**src/rtl/trap_ctrl.sv**
```systemverilog
// trap_ctrl: machine-mode trap sequencer in front of the CSR file.
// Takes synchronous exceptions, raw interrupt lines and MRET from the pipeline.
// Produces mepc/mcause/mtval write strobes and data, mip, mstatus.MIE/MPIE,
// and the pipeline redirect/flush controls.
//
// Ports
//   clk, rst_n                 clock (rising edge), async active-low reset
//   exception_valid/cause/pc/tval  retiring instruction raised an exception
//   instr_boundary, retire_pc  clean boundary for interrupts, interrupt epc
//   mret                       MRET retiring
//   mtvec, csr_mepc, mie       current CSR values
//   mstatus_we, mstatus_wdata  CSR write to mstatus (bit3 MIE, bit7 MPIE)
//   ext_irq, timer_irq, sw_irq raw asynchronous interrupt lines
//   mepc_we, mcause_we, mtval_we, mepc, mcause, mtval   CSR write strobes/data
//   mip                        synchronised pending bits (11 ext, 7 timer, 3 sw)
//   mstatus_mie, mstatus_mpie  mstatus bits
//   redirect, redirect_pc      one-cycle redirect strobe and target
//   flush, busy                kill in-flight instructions, sequencer not idle
//
// Build option: define TRAP_VECTORED_EN to honour mtvec mode 01 (vectored
// interrupts). Without it the trap target is always the mtvec base.
module trap_ctrl #(
    parameter int unsigned FLUSH_CYCLES    = 2,
    parameter int unsigned IRQ_SYNC_STAGES = 2
) (
    input  logic        clk,
    input  logic        rst_n,
    input  logic        exception_valid,
    input  logic [3:0]  exception_cause,
    input  logic [31:0] exception_pc,
    input  logic [31:0] exception_tval,
    input  logic        instr_boundary,
    input  logic [31:0] retire_pc,
    input  logic        mret,
    input  logic [31:0] mtvec,
    input  logic [31:0] csr_mepc,
    input  logic [31:0] mie,
    input  logic        mstatus_we,
    input  logic [31:0] mstatus_wdata,
    input  logic        ext_irq,
    input  logic        timer_irq,
    input  logic        sw_irq,
    output logic        mepc_we,
    output logic        mcause_we,
    output logic        mtval_we,
    output logic [31:0] mepc,
    output logic [31:0] mcause,
    output logic [31:0] mtval,
    output logic [31:0] mip,
    output logic        mstatus_mie,
    output logic        mstatus_mpie,
    output logic        redirect,
    output logic [31:0] redirect_pc,
    output logic        flush,
    output logic        busy
);

    localparam int unsigned CNT_W = (FLUSH_CYCLES > 1) ? $clog2(FLUSH_CYCLES) : 1;
    localparam int unsigned SYN_W = IRQ_SYNC_STAGES;

    localparam logic [1:0] IDLE  = 2'd0;
    localparam logic [1:0] TRAP  = 2'd1;
    localparam logic [1:0] RET   = 2'd2;
    localparam logic [1:0] FLUSH = 2'd3;

    logic [1:0]       state, state_d;
    logic [CNT_W-1:0] cnt, cnt_d;
    logic [SYN_W-1:0] ext_sync, timer_sync, sw_sync;
    logic             strobe, strobe_d, redirect_d, flush_d;
    logic             mie_d, mpie_d;
    logic [31:0]      mepc_d, mcause_d, mtval_d, redirect_pc_d;
    logic             ext_s, timer_s, sw_s;
    logic             irq_take;
    logic [3:0]       irq_code;
    logic [31:0]      base, irq_target;
    logic             unused;

    // Interrupt line synchronisers (level sensitive)
    always_ff @(posedge clk or negedge rst_n) begin
        if (!rst_n) begin
            ext_sync   <= '0;
            timer_sync <= '0;
            sw_sync    <= '0;
        end else begin
            ext_sync   <= {ext_sync[SYN_W-2:0], ext_irq};
            timer_sync <= {timer_sync[SYN_W-2:0], timer_irq};
            sw_sync    <= {sw_sync[SYN_W-2:0], sw_irq};
        end
    end

    assign ext_s   = ext_sync[SYN_W-1];
    assign timer_s = timer_sync[SYN_W-1];
    assign sw_s    = sw_sync[SYN_W-1];
    assign mip     = {20'b0, ext_s, 3'b0, timer_s, 3'b0, sw_s, 3'b0};

    // Interrupt selection: ext > sw > timer
    always_comb begin
        irq_code = 4'd7;
        if (ext_s && mie[11]) begin
            irq_code = 4'd11;
        end else if (sw_s && mie[3]) begin
            irq_code = 4'd3;
        end
    end

    assign irq_take = mstatus_mie && instr_boundary &&
                      ((ext_s && mie[11]) || (sw_s && mie[3]) || (timer_s && mie[7]));
    assign base     = {mtvec[31:2], 2'b00};

`ifdef TRAP_VECTORED_EN
    assign irq_target = (mtvec[1:0] == 2'b01) ? base + {26'b0, irq_code, 2'b00} : base;
`else
    assign irq_target = base;
`endif

    // Next state and next registered-output values
    always_comb begin
        state_d       = state;
        cnt_d         = cnt;
        strobe_d      = 1'b0;
        redirect_d    = 1'b0;
        mie_d         = mstatus_mie;
        mpie_d        = mstatus_mpie;
        mepc_d        = mepc;
        mcause_d      = mcause;
        mtval_d       = mtval;
        redirect_pc_d = redirect_pc;
        case (state)
            IDLE: begin
                if (exception_valid) begin
                    state_d       = TRAP;
                    strobe_d      = 1'b1;
                    redirect_d    = 1'b1;
                    mepc_d        = exception_pc;
                    mcause_d      = {28'b0, exception_cause};
                    mtval_d       = exception_tval;
                    redirect_pc_d = base;
                    mpie_d        = mstatus_mie;
                    mie_d         = 1'b0;
                end else if (mret) begin
                    state_d       = RET;
                    redirect_d    = 1'b1;
                    redirect_pc_d = csr_mepc;
                    mie_d         = mstatus_mpie;
                    mpie_d        = 1'b1;
                end else if (irq_take) begin
                    state_d       = TRAP;
                    strobe_d      = 1'b1;
                    redirect_d    = 1'b1;
                    mepc_d        = retire_pc;
                    mcause_d      = {1'b1, 27'b0, irq_code};
                    mtval_d       = 32'b0;
                    redirect_pc_d = irq_target;
                    mpie_d        = mstatus_mie;
                    mie_d         = 1'b0;
                end else if (mstatus_we) begin
                    mie_d  = mstatus_wdata[3];
                    mpie_d = mstatus_wdata[7];
                end
            end
            TRAP, RET: begin
                state_d = FLUSH;
                cnt_d   = CNT_W'(FLUSH_CYCLES - 1);
            end
            FLUSH: begin
                if (cnt == '0) begin
                    state_d = IDLE;
                end else begin
                    cnt_d = cnt - CNT_W'(1);
                end
            end
            default: state_d = IDLE;
        endcase
        flush_d = (state_d != IDLE);
    end

    // State and output registers
    always_ff @(posedge clk or negedge rst_n) begin
        if (!rst_n) begin
            state        <= IDLE;
            cnt          <= '0;
            strobe       <= 1'b0;
            redirect     <= 1'b0;
            flush        <= 1'b0;
            busy         <= 1'b0;
            mstatus_mie  <= 1'b0;
            mstatus_mpie <= 1'b0;
            mepc         <= 32'b0;
            mcause       <= 32'b0;
            mtval        <= 32'b0;
            redirect_pc  <= 32'b0;
        end else begin
            state        <= state_d;
            cnt          <= cnt_d;
            strobe       <= strobe_d;
            redirect     <= redirect_d;
            flush        <= flush_d;
            busy         <= flush_d;
            mstatus_mie  <= mie_d;
            mstatus_mpie <= mpie_d;
            mepc         <= mepc_d;
            mcause       <= mcause_d;
            mtval        <= mtval_d;
            redirect_pc  <= redirect_pc_d;
        end
    end

    assign mepc_we   = strobe;
    assign mcause_we = strobe;
    assign mtval_we  = strobe;

    // CSR bits this block does not look at
    assign unused = ^{mie[31:12], mie[10:8], mie[6:4], mie[2:0],
                      mstatus_wdata[31:8], mstatus_wdata[6:4], mstatus_wdata[2:0],
                      mtvec[1:0]};

endmodule

```
**config.mk**
```make
export PLATFORM = asap7
export DESIGN_NAME = trap_ctrl
export DESIGN_NICKNAME = d
export VERILOG_FILES = /design/src/rtl/trap_ctrl.sv
export SDC_FILE = /design/constraint.sdc
export NUM_CORES = 1
export LEC_CHECK = 0
export BUFFER_PORTS_ARGS = -buffer_cell BUFx2_ASAP7_75t_R
export CAP_MARGIN = 40
export CORE_AREA = 1 1 14.4 14.6
export CORNER = TC
export DETAILED_ROUTE_END_ITERATION = 8
export DIE_AREA = 0 0 15.4 15.6
export GPL_ROUTABILITY_DRIVEN = 0
export GPL_TIMING_DRIVEN = 0
export HOLD_SLACK_MARGIN = 2.0
export PLACE_DENSITY = 0.88
export SLEW_MARGIN = 20
export SYNTH_ARGS = -nofsm -noshare
export SYNTH_HDL_FRONTEND = slang
export SYNTH_SLANG_ARGS = --single-unit
```
**constraint.sdc**
```tcl
# times in ps, capacitances in fF
create_clock -name clk -period 544 [get_ports clk]
set_input_delay 81.6 -clock clk [delete_from_list [all_inputs] [get_ports clk]]
set_output_delay 81.6 -clock clk [all_outputs]
set_load 1 [all_outputs]
```
==> run_results.csv, run 1 <==
group,metric,value,unit
status,status,"complete, no violations",
critical_path,path_class,"flop to primary output",
die,die_height,15.6,um
sta,worst_slew_pin_slew,107,ps
finish,nets,1377,
pwr,power.switching,368,uW
pwr,leakage,0.0975,uW
sta,hold_viol,0,
critical_path,cpPeakStageDelay,73,ps
critical_path,cp-end-kind,"primary output",
logic_synthesis,seq_area_frac_synth,49.4,%
logic_synthesis,synth_top_area_share,49.4,%
logic_synthesis,ys_types,25,
route,drt_iter0_markers,224,
logic_synthesis,ys.flop_type,"DFFASRHQNx1",
route,vias,7579,
grt,grt_pass1_wl,3.53,mm
logic_synthesis,netlist_area,88.3,um2
logic_synthesis,yosys.area.top_type,"DFFASRHQNx1",
logic_synthesis,syn-instance-count,662,
route,wire_per_inst,1.84,um
logic_synthesis,synth_seq_cells,115,
grt,gr-total-overflow,0,
clocking,clock_path_buffers,2,
finish,layout-drive-gt1-share,52.5,%
critical_path,crit_family,"flip-flops",
pwr,switching_share,29.5,%
pwr,power_density,9950,nW/um2
die,dieArea,240,um2
logic_synthesis,avgSynthCellArea,0.133,um2
finish,post-route-cell-area,126,um2
sta,fmax,3560,MHz
clocking,clkLatencyLatePin,82,ps
clocking,htreeDepth,4,
finish,fillers,987,
clocking,clkTransAtPathRegs,13,ps
critical_path,path_buf_inv,2,
route,postRouteAntennaNets,0,
clocking,cts_hold_buf,3,
sta,finalCriticalPeriod,281,ps
die,dieWidth,15.4,um
clocking,clock_sinks,115,
sta,final_max_slew_viol_count,0,
finish,synthToLayoutAreaGrowth,42.2,%
die,core_area,180,um2
sta,fin_skew,5.98,ps
place,io_buffer_count,285,
route,viasPerCell,6.05,
place,dpl-instance-area,120,um2
sta,setup_viol,0,
clocking,cts_buffers,17,
clocking,cts_setup_buffers,0,
sta,hold_ws,12.5,ps
grt,first_global_vias,7144,
sta,final.period_utilization,51.7,%
grt,grt_start_max_net_pins,49,
sta,grt_setup_unrepaired,"no",
logic_synthesis,async_flop_share,100,%
critical_path,path_max_fanout,3,
route,firstDrtPassIters,4,
clocking,cts_resized,0,
clocking,cts_root_buf,"BUFx4",
pwr,seq_power_share,36.9,%
pwr,comb_power_share,40.8,%
min_path,hold_path_class,"primary input to asynchronous set/reset pin",
pwr,internal-power,881,uW
logic_synthesis,synth.area.top_cells,"DFFASRHQNx1 (49%), OA21x2 (8.0%), BUFx2 (7.3%)",
critical_path,arrival,200,ps
pwr,peakVddDrop,3300,uV
die,start_util,49.0,%
route,drc,0,
critical_path,cp_slowest_cell,"DFFASRHQNx1",
logic_synthesis,yosysWarnings,1,
die,io_pins,405,
critical_path,startpoint_type,"flop",
grt,grtUsageTotal,11.6,%
critical_path,crit_required,462,ps
finish,diodes,0,
pwr,power,1250,uW
route,totalWireLength,2.30,mm
clocking,cts_tree,"built",
sta,tns,0,ps
sta,relSlewSlack,66.5,%
place,dpl.hpwl,1.88,mm
run,drv_cap,0,
critical_path,crit_chain,"INVx2 > BUFx2",
pwr,power_frac_clock,22.2,%
die,num_rows,50,
-- sequential cells by signal, summed over array words and instances (netlist names) --
signal	cells
ext_sync	2
sw_sync	2
redirect_pc	32
mepc	32
timer_sync	2
mtval	32
mstatus_mie	1
redirect	1
mstatus_mpie	1
mcause_we	1
cnt	1
mcause	5
state	2
busy	1
-- worst reg2reg max path, stage delays in order, from the launching register on --
cell         delay (ps)
DFFASRHQNx1          69
NAND2x1              38
AO21x1               29
AO211x2              37
BUFx2                39
OR2x2                28
OA21x2               22
-- logic make-up after synthesis --
family,Yosys count,synth area share (%)
AND/OR/NAND/NOR,142,14.1
other,2,0.0991
flip-flops,115,49.4
AO/OA/AOI/OAI,181,20.9
buffers and inverters,222,15.5
-- layout make-up --
class | count | area [um2] | share of cell area, %
Clock inverter | 7 | 0.525 | 0.418
Clock buffer | 25 | 4.62 | 3.68
Tie cell | 171 | 7.48 | 5.96
Buffer | 104 | 8.40 | 6.69
Sequential cell | 115 | 43.6 | 34.7
Tap cell | 100 | 2.92 | 2.32
Timing Repair Buffer | 290 | 21.8 | 17.4
Multi-Input combinational cell | 323 | 30.9 | 24.6
Inverter | 118 | 5.28 | 4.20
-- layout by cell type, fill, tap and decap left out, types with 3 or more instances in the layout --
cell / Yosys / routed
NAND2x1: 6 / 6
INVx2: 4 / 4
AO32x1: 35 / 35
BUFx8: 0 / 4
TIELOx1: 1 / 56
OR2x2: 66 / 66
BUFx2: 88 / 377
AND2x2: 35 / 35
OA21x2: 69 / 69
DFFASRHQNx1: 115 / 115
BUFx6f: 9 / 9
BUFx10: 0 / 18
INVx1: 112 / 112
BUFx3: 5 / 5
TIEHIx1: 1 / 115
INVx3: 2 / 8
AOI22x1: 3 / 3
AND3x1: 32 / 32
AO21x1: 68 / 68
-- power groups by stage --
stage	Clock (uW)	Sequential (uW)	Combinational [uW]
after floorplan	0	462	317
after global placement	0	464	502
after detailed placement	0	467	510
after CTS	281	462	512
after global routing	290	466	537
final	278	461	510
-- path summary, 6_finish.rpt --
path,slack (ps),start,end,cells after the start
min in group clk,18,ext_irq,ext_sync[0]$_DFF_PN0_,2
min reg2reg,43,timer_sync[0]$_DFF_PN0_,timer_sync[1]$_DFF_PN0_,1
max in group asynchronous,438,rst_n,mepc[6]$_DFFE_PN0P_,2
max,263,mstatus_mie$_DFFE_PN0P_,mstatus_mie,2
max reg2reg,264,state[0]$_DFF_PN0_,mepc[14]$_DFFE_PN0P_,6
min,13,rst_n,redirect_pc[28]$_DFFE_PN0P_,1
-- layer usage --
layer	vias to the layer above	wire length, um	global-route usage, %
M2	3820	762	24.0
M5	0	203	5.82
M4	214	324	6.21
M6	0	0	0
M3	694	1010	21.5
M7	-	0	0
M1	2851	-	-
-- cells in the mapped netlist, types with 5 or more instances --
cell type	n
AO32x1	35
AO21x1	68
BUFx3	5
AND2x2	35
INVx1	112
OR2x2	66
AND3x1	32
BUFx2	88
DFFASRHQNx1	115
NAND2x1	6
OA21x2	69
BUFx6f	9
-- per-stage QoR --
| stage | worst slack [ps] | utilization, % | instances |
|---|---|---|---|
| global placement | 259 | 66.3 | 1216 |
| global route | 253 | 69.7 | 1253 |
| floorplan | 277 | - | 831 |
| CTS | 260 | 69.7 | 1253 |
| finish | 263 | 69.7 | 1253 |
| detailed placement | 259 | 66.7 | 1218 |
Note: power is estimated with default switching activity, not from simulation.
==> inputs of run 2 (changes only) <==
Settings changed: CORE_AREA 1 1 14.4 14.6 to 1 1 15.6 15.8, DIE_AREA 0 0 15.4 15.6 to 0 0 16.6 16.8, PLACE_DENSITY 0.88 to 0.79.
Clock period 544 ps to 240 ps, I/O delays scaled along.
==> run 2 against run 1 <==
The flow now finishes with violations (setup timing). Register-to-register slack worse by 270 ps. Setup slack worse by 270 ps. First-iteration DRC count fell by 47%. Final cell count up 8.9%. Power grew 130%. Cell area rose by 7.4%. Global-route usage fell by 0.97 points. Clock power is 120% higher. Combinational power up 140%. Clock-buffer cell count decreased by 7.
==> run_results.csv, run 2 (synthesis gave the netlist of run 1 again) <==
group,metric,value,unit
sta,final_max_slew_viol_count,0,
clocking,clkLatencyLatePin,82,ps
clocking,clkTransAtPathRegs,17,ps
finish,synthToLayoutAreaGrowth,52.7,%
finish,final_core_util,63.7,%
grt,grt_start_max_net_pins,47,
finish,final_common_cell,"BUFx2",
critical_path,cp-end-kind,"flop",
place,place_ws,-34.5,ps
critical_path,startpoint,"state[0]$_DFF_PN0_",
grt,grtUsageTotal,10.6,%
finish,fillers,1159,
sta,setup_viol,89,
critical_path,r2r_slack,-9,ps
route,vias,7959,
finish,final_cell_mix,"BUFx2 (454), DFFASRHQNx1 (115), TIEHIx1 (115)",
clocking,cts_buffers,17,
grt,first_global_vias,7715,
sta,fin_skew,5.02,ps
sta,fin_ws,-9.41,ps
critical_path,path_buf_inv,2,
die,start_util,41.7,%
pwr,power,2890,uW
sta,worst_slew_pin_slew,111,ps
pwr,peakVddDrop,6000,uV
finish,reg_top3,"mepc (32), mtval (32), redirect_pc (32)",
grt,gr-total-overflow,0,
die,io_pins,405,
route,postRouteAntennaNets,0,
route,drc,0,
place,dpl.hpwl,1.88,mm
pwr,power_density,21400,nW/um2
clocking,clock_path_buffers,2,
finish,layout-drive-gt1-share,56.7,%
die,die_height,16.8,um
critical_path,path_max_fanout,10,
sta,grt_setup_unrepaired,"yes",
grt,grt_pass1_wl,3.78,mm
critical_path,reg2reg_from,"state[0]$_DFF_PN0_",
pwr,leakage,0.109,uW
finish,nets,1480,
sta,finalCriticalPeriod,249,ps
critical_path,crit_family,"compound AO/OA/AOI/OAI gates",
clocking,cts_root_buf,"BUFx4",
critical_path,crit_required,301,ps
die,dieArea,279,um2
sta,relSlewSlack,65.3,%
critical_path,startpoint_type,"flop",
status,violations,"setup timing",
critical_path,arrival,310,ps
critical_path,crit_chain,"NAND2x2 > AO21x1 > AO211x2 > BUFx6f > BUFx6f > AO32x1",
critical_path,cpPeakStageDelay,68,ps
status,status,"finished with violations",
run,drv_cap,0,
critical_path,cp_slowest_cell,"DFFASRHQNx1",
route,firstDrtPassIters,4,
critical_path,path_class,"flop to flop",
finish,diodes,0,
die,dieWidth,16.6,um
route,wire_per_inst,1.83,um
sta,fmax,4010,MHz
die,core_area,212,um2
route,viasPerCell,5.84,
clocking,cts_tree,"built",
route,drt_iter0_markers,118,
min_path,hold_path_class,"primary input to flop",
clocking,clock_sinks,115,
die,num_rows,54,
critical_path,cp_common_cell,"BUFx6f",
sta,final.period_utilization,104,%
clocking,htreeDepth,4,
route,totalWireLength,2.50,mm
place,io_buffer_count,285,
min_path,min_from,"retire_pc[15]",
sta,hold_viol,0,
## run 2: changes by cell type in the layout (fill, tap and decap cells not counted), sizes merged
cell | previous run | this run
CKINVDC | 0 | 1
BUF | 419 | 515
INV | 125 | 131
## run 2: worst register-to-register path, stage by stage (launching register included)
cell	delay (ps)
DFFASRHQNx1	68
NAND2x2	23
AO21x1	23
AO211x2	36
BUFx6f	29
BUFx6f	22
AO32x1	28
## run 2: layer usage
| layer | up-vias | global-route usage, % | wire length, um |
|---|---|---|---|
| M1 | 3057 | - | - |
| M2 | 4015 | 21.2 | 828 |
| M3 | 661 | 21.1 | 1150 |
| M4 | 226 | 4.78 | 309 |
| M5 | 0 | 5.21 | 208 |
| M6 | 0 | 0 | 0 |
| M7 | - | 0 | 0 |
## run 2: worst paths after layout
check / end / cells past startpoint
min in group asynchronous: redirect_pc[27]$_DFFE_PN0P_ / 4
max in group asynchronous: mtval[23]$_DFFE_PN0P_ / 4
setup / recovery: mtval[25]$_DFFE_PN0P_ / 6
setup reg to reg: mtval[25]$_DFFE_PN0P_ / 6
hold / removal: mepc[15]$_DFFE_PN0P_ / 4
hold reg to reg: ext_sync[1]$_DFF_PN0_ / 1
## run 2: cell type report
cell class / instances / area, um2 / share of cell area, %
Buffer: 103 / 8.97 / 6.65
Clock buffer: 18 / 3.54 / 2.63
Clock inverter: 14 / 1.49 / 1.10
Inverter: 118 / 5.31 / 3.94
Multi-Input combinational cell: 323 / 31.1 / 23.1
Sequential cell: 115 / 43.6 / 32.3
Tap cell: 108 / 3.15 / 2.34
Tie cell: 171 / 7.48 / 5.55
Timing Repair Buffer: 394 / 30.2 / 22.4
## run 2: report_power, final
group | leakage (uW) | switching, uW | internal (uW)
Sequential | 0.0205 | 85.7 | 958
Clock | 0.00679 | 269 | 334
Combinational | 0.0818 | 547 | 694
Total | 0.109 | 901 | 1990
## run 2: timing repair
| action | 4_1_cts | 5_1_grt |
|---|---|---|
| pin swaps | 5 | 13 |
| gates resized for setup | 7 | 26 |
| setup buffers | 7 | 2 |
| cloned | 0 | 4 |
| hold buffers | 87 | 7 |
| hold endpoints to repair | 66 | 7 |
| endpoints found under the setup margin | 103 | 99 |
## run 2: metrics by stage
| step | area, um2 | TNS, ps | std cells | hold slack, ps |
|---|---|---|---|---|
| finish | 135 | -449 | 1364 | 7.14 |
| floorplan | 96.0 | -85.7 | 831 | 14.8 |
| global placement | 120 | -1840 | 1224 | 41.5 |
| detailed placement | 121 | -2067 | 1226 | 41.5 |
| global route | 135 | -1205 | 1364 | 2.04 |
| CTS | 133 | -350 | 1352 | 2.55 |
==> inputs of run 3 (changes only) <==
Settings changed: BUFFER_PORTS_ARGS -buffer_cell BUFx2_ASAP7_75t_R to default, CORE_AREA 1 1 15.6 15.8 to 1 1 13.8 14, DIE_AREA 0 0 16.6 16.8 to 0 0 14.8 15, DONT_BUFFER_PORTS from default to 1, PLACE_DENSITY 0.79 to 0.75, SKIP_LAST_GASP from default to 1.
==> run 3 against run 2 <==
The run still ends with setup timing unresolved. Clock-buffer cell count rose by 9. Power fell by 6.7%. First-iteration DRC count rose by 48%. Global-route usage rose by 3.3 points. Utilization rose by 12 points. Cell area fell by 9.6%. Highest routed layer is now M6. Fmax fell by 2.2%.
==> run_results.csv, run 3 (synthesis gave the netlist of run 1 again) <==
group,metric,value,unit
sta,final.period_utilization,106,%
sta,setup_viol,100,
die,dieWidth,14.8,um
sta,worst_slew_pin_slew,168,ps
route,totalWireLength,2.58,mm
die,die_height,15,um
route,m4_wirelength,486,um
sta,hold_viol,0,
finish,post-route-cell-area,122,um2
place,io_buffer_count,0,
critical_path,path_class,"flop to flop",
critical_path,crit_required,303,ps
finish,diodes,0,
route,wire_per_inst,2.19,um
pwr,leakage,0.0983,uW
pwr,peakVddDrop,6460,uV
clocking,htreeDepth,4,
clocking,clkLatencyLatePin,83,ps
finish,fillers,727,
finish,final_common_cell,"BUFx2",
sta,fmax,3920,MHz
critical_path,cp-end-kind,"flop",
min_path,hold_path_class,"primary input to flop",
grt,grt_start_max_net_pins,87,
min_path,hold_depth,4,
die,io_pins,405,
pwr,power_density,22100,nW/um2
die,core_area,162,um2
critical_path,path_max_fanout,10,
place,dpl.hpwl,1.74,mm
route,wl_m3,1.16,mm
critical_path,startpoint_type,"flop",
finish,nets,1307,
place,place_ws,-36.2,ps
status,violations,"setup timing",
sta,fin_skew,5.13,ps
finish,synthToLayoutAreaGrowth,38.0,%
die,start_util,54.6,%
route,drt_iter0_markers,175,
finish,layout.cells.non_filler,1177,
grt,grt_pass1_wl,3.82,mm
finish,reg_top3,"mepc (32), mtval (32), redirect_pc (32)",
grt,gr-total-overflow,0,
critical_path,rr_worst_depth,6,
route,firstDrtPassIters,4,
clocking,cts_root_buf,"BUFx4",
grt,first_global_vias,7360,
place,dp.cells,925,
clocking,cts_tree,"built",
grt,grtUsageTotal,13.9,%
route,m2Wirelength,696,um
clocking,clock_path_buffers,2,
die,dieArea,222,um2
sta,relSlewSlack,47.5,%
status,status,"finished with violations",
route,postRouteAntennaNets,0,
die,num_rows,47,
sta,final_max_slew_viol_count,0,
route,vias,7769,
finish,final_cell_mix,"BUFx2 (284), DFFASRHQNx1 (115), TIEHIx1 (115)",
clocking,clock_sinks,115,
route,drc,0,
clocking,clkTransAtPathRegs,13,ps
run,drv_cap,0,
clocking,cts_buffers,17,
critical_path,arrival,318,ps
route,viasPerCell,6.60,
sta,grt_setup_unrepaired,"yes",
sta,finalCriticalPeriod,255,ps
finish,layout-drive-gt1-share,49.6,%
sta,fin_ws,-15.0,ps
place,dpl-instance-area,98.7,um2
## run 3: cell count changes in the layout (fill, tap and decap cells not counted), moves of 2 or more
cell / delta
BUFx10: +4
BUFx2: -170
BUFx24: -2
BUFx3: -3
BUFx6f: +2
BUFx8: +5
INVx3: -2
INVx4: -2
INVx5: -2
INVx6: -2
## run 3: cell type report
type	instances	area, um2	share of cell area (%)
flip-flops and latches	115	43.6	35.8
multi-input cells	323	31.1	25.5
repair buffers	220	17.0	13.9
plain buffers	104	9.29	7.62
tie cells	171	7.48	6.14
inverters	118	5.29	4.34
clock buffers	27	5.03	4.13
well taps	94	2.74	2.25
clock inverters	5	0.408	0.335
## run 3: where the power goes
| group | switching [uW] | internal [uW] | total [uW] | leakage [uW] |
|---|---|---|---|---|
| clock network | 238 | 432 | 670 | 0.00781 |
| logic | 493 | 482 | 975 | 0.0699 |
| registers | 91.2 | 959 | 1050 | 0.0205 |
| total | 823 | 1870 | 2700 | 0.0983 |
## run 3: worst max-delay path: stages, from the launching register on
cell,delay [ps]
DFFASRHQNx1,69
NAND2x2,21
AO21x1,22
AO211x2,41
BUFx3,35
OR2x2,24
OA21x2,21
## run 3: routing by layer
metal	global-route usage [%]	part of all wire, %
M7	0	0
M6	0	0.12
M5	7.78	9.1
M4	8.00	19
M3	26.3	45
M2	27.0	27
## run 3: stage by stage
stage / utilization, % / setup TNS (ps) / hold slack (ps) / total power (uW)
2_1_floorplan: - / -85.7 / 14.8 / 1770
3_3_place_gp: 61.0 / -2023 / 18.0 / 1870
3_5_place_dp: 61.0 / -2389 / 17.4 / 1890
4_1_cts: 74.5 / -567 / 2.59 / 2660
5_1_grt: 75.4 / -1542 / 2.25 / 2780
6_report: 75.4 / -930 / 6.30 / 2700
## run 3: final timing paths
path                       slack [ps]               startpoint                     endpoint
max                               -15       state[0]$_DFF_PN0_         mepc[27]$_DFFE_PN0P_
min                                 6             csr_mepc[28]  redirect_pc[28]$_DFFE_PN0P_
max reg2reg                       -15       state[0]$_DFF_PN0_         mepc[27]$_DFFE_PN0P_
min reg2reg                        43  timer_sync[0]$_DFF_PN0_      timer_sync[1]$_DFF_PN0_
max in group asynchronous         127                    rst_n      mstatus_mie$_DFFE_PN0P_
min in group asynchronous           7                    rst_n  redirect_pc[27]$_DFFE_PN0P_
## run 3: repair_timing
item | CTS | global route
setup buffers | 11 | 4
endpoints found under the hold margin | 220 | 6
gates cloned | 3 | 2
hold buffers | 194 | 6
pin swaps | 3 | 25
setup endpoints to repair | 102 | 103
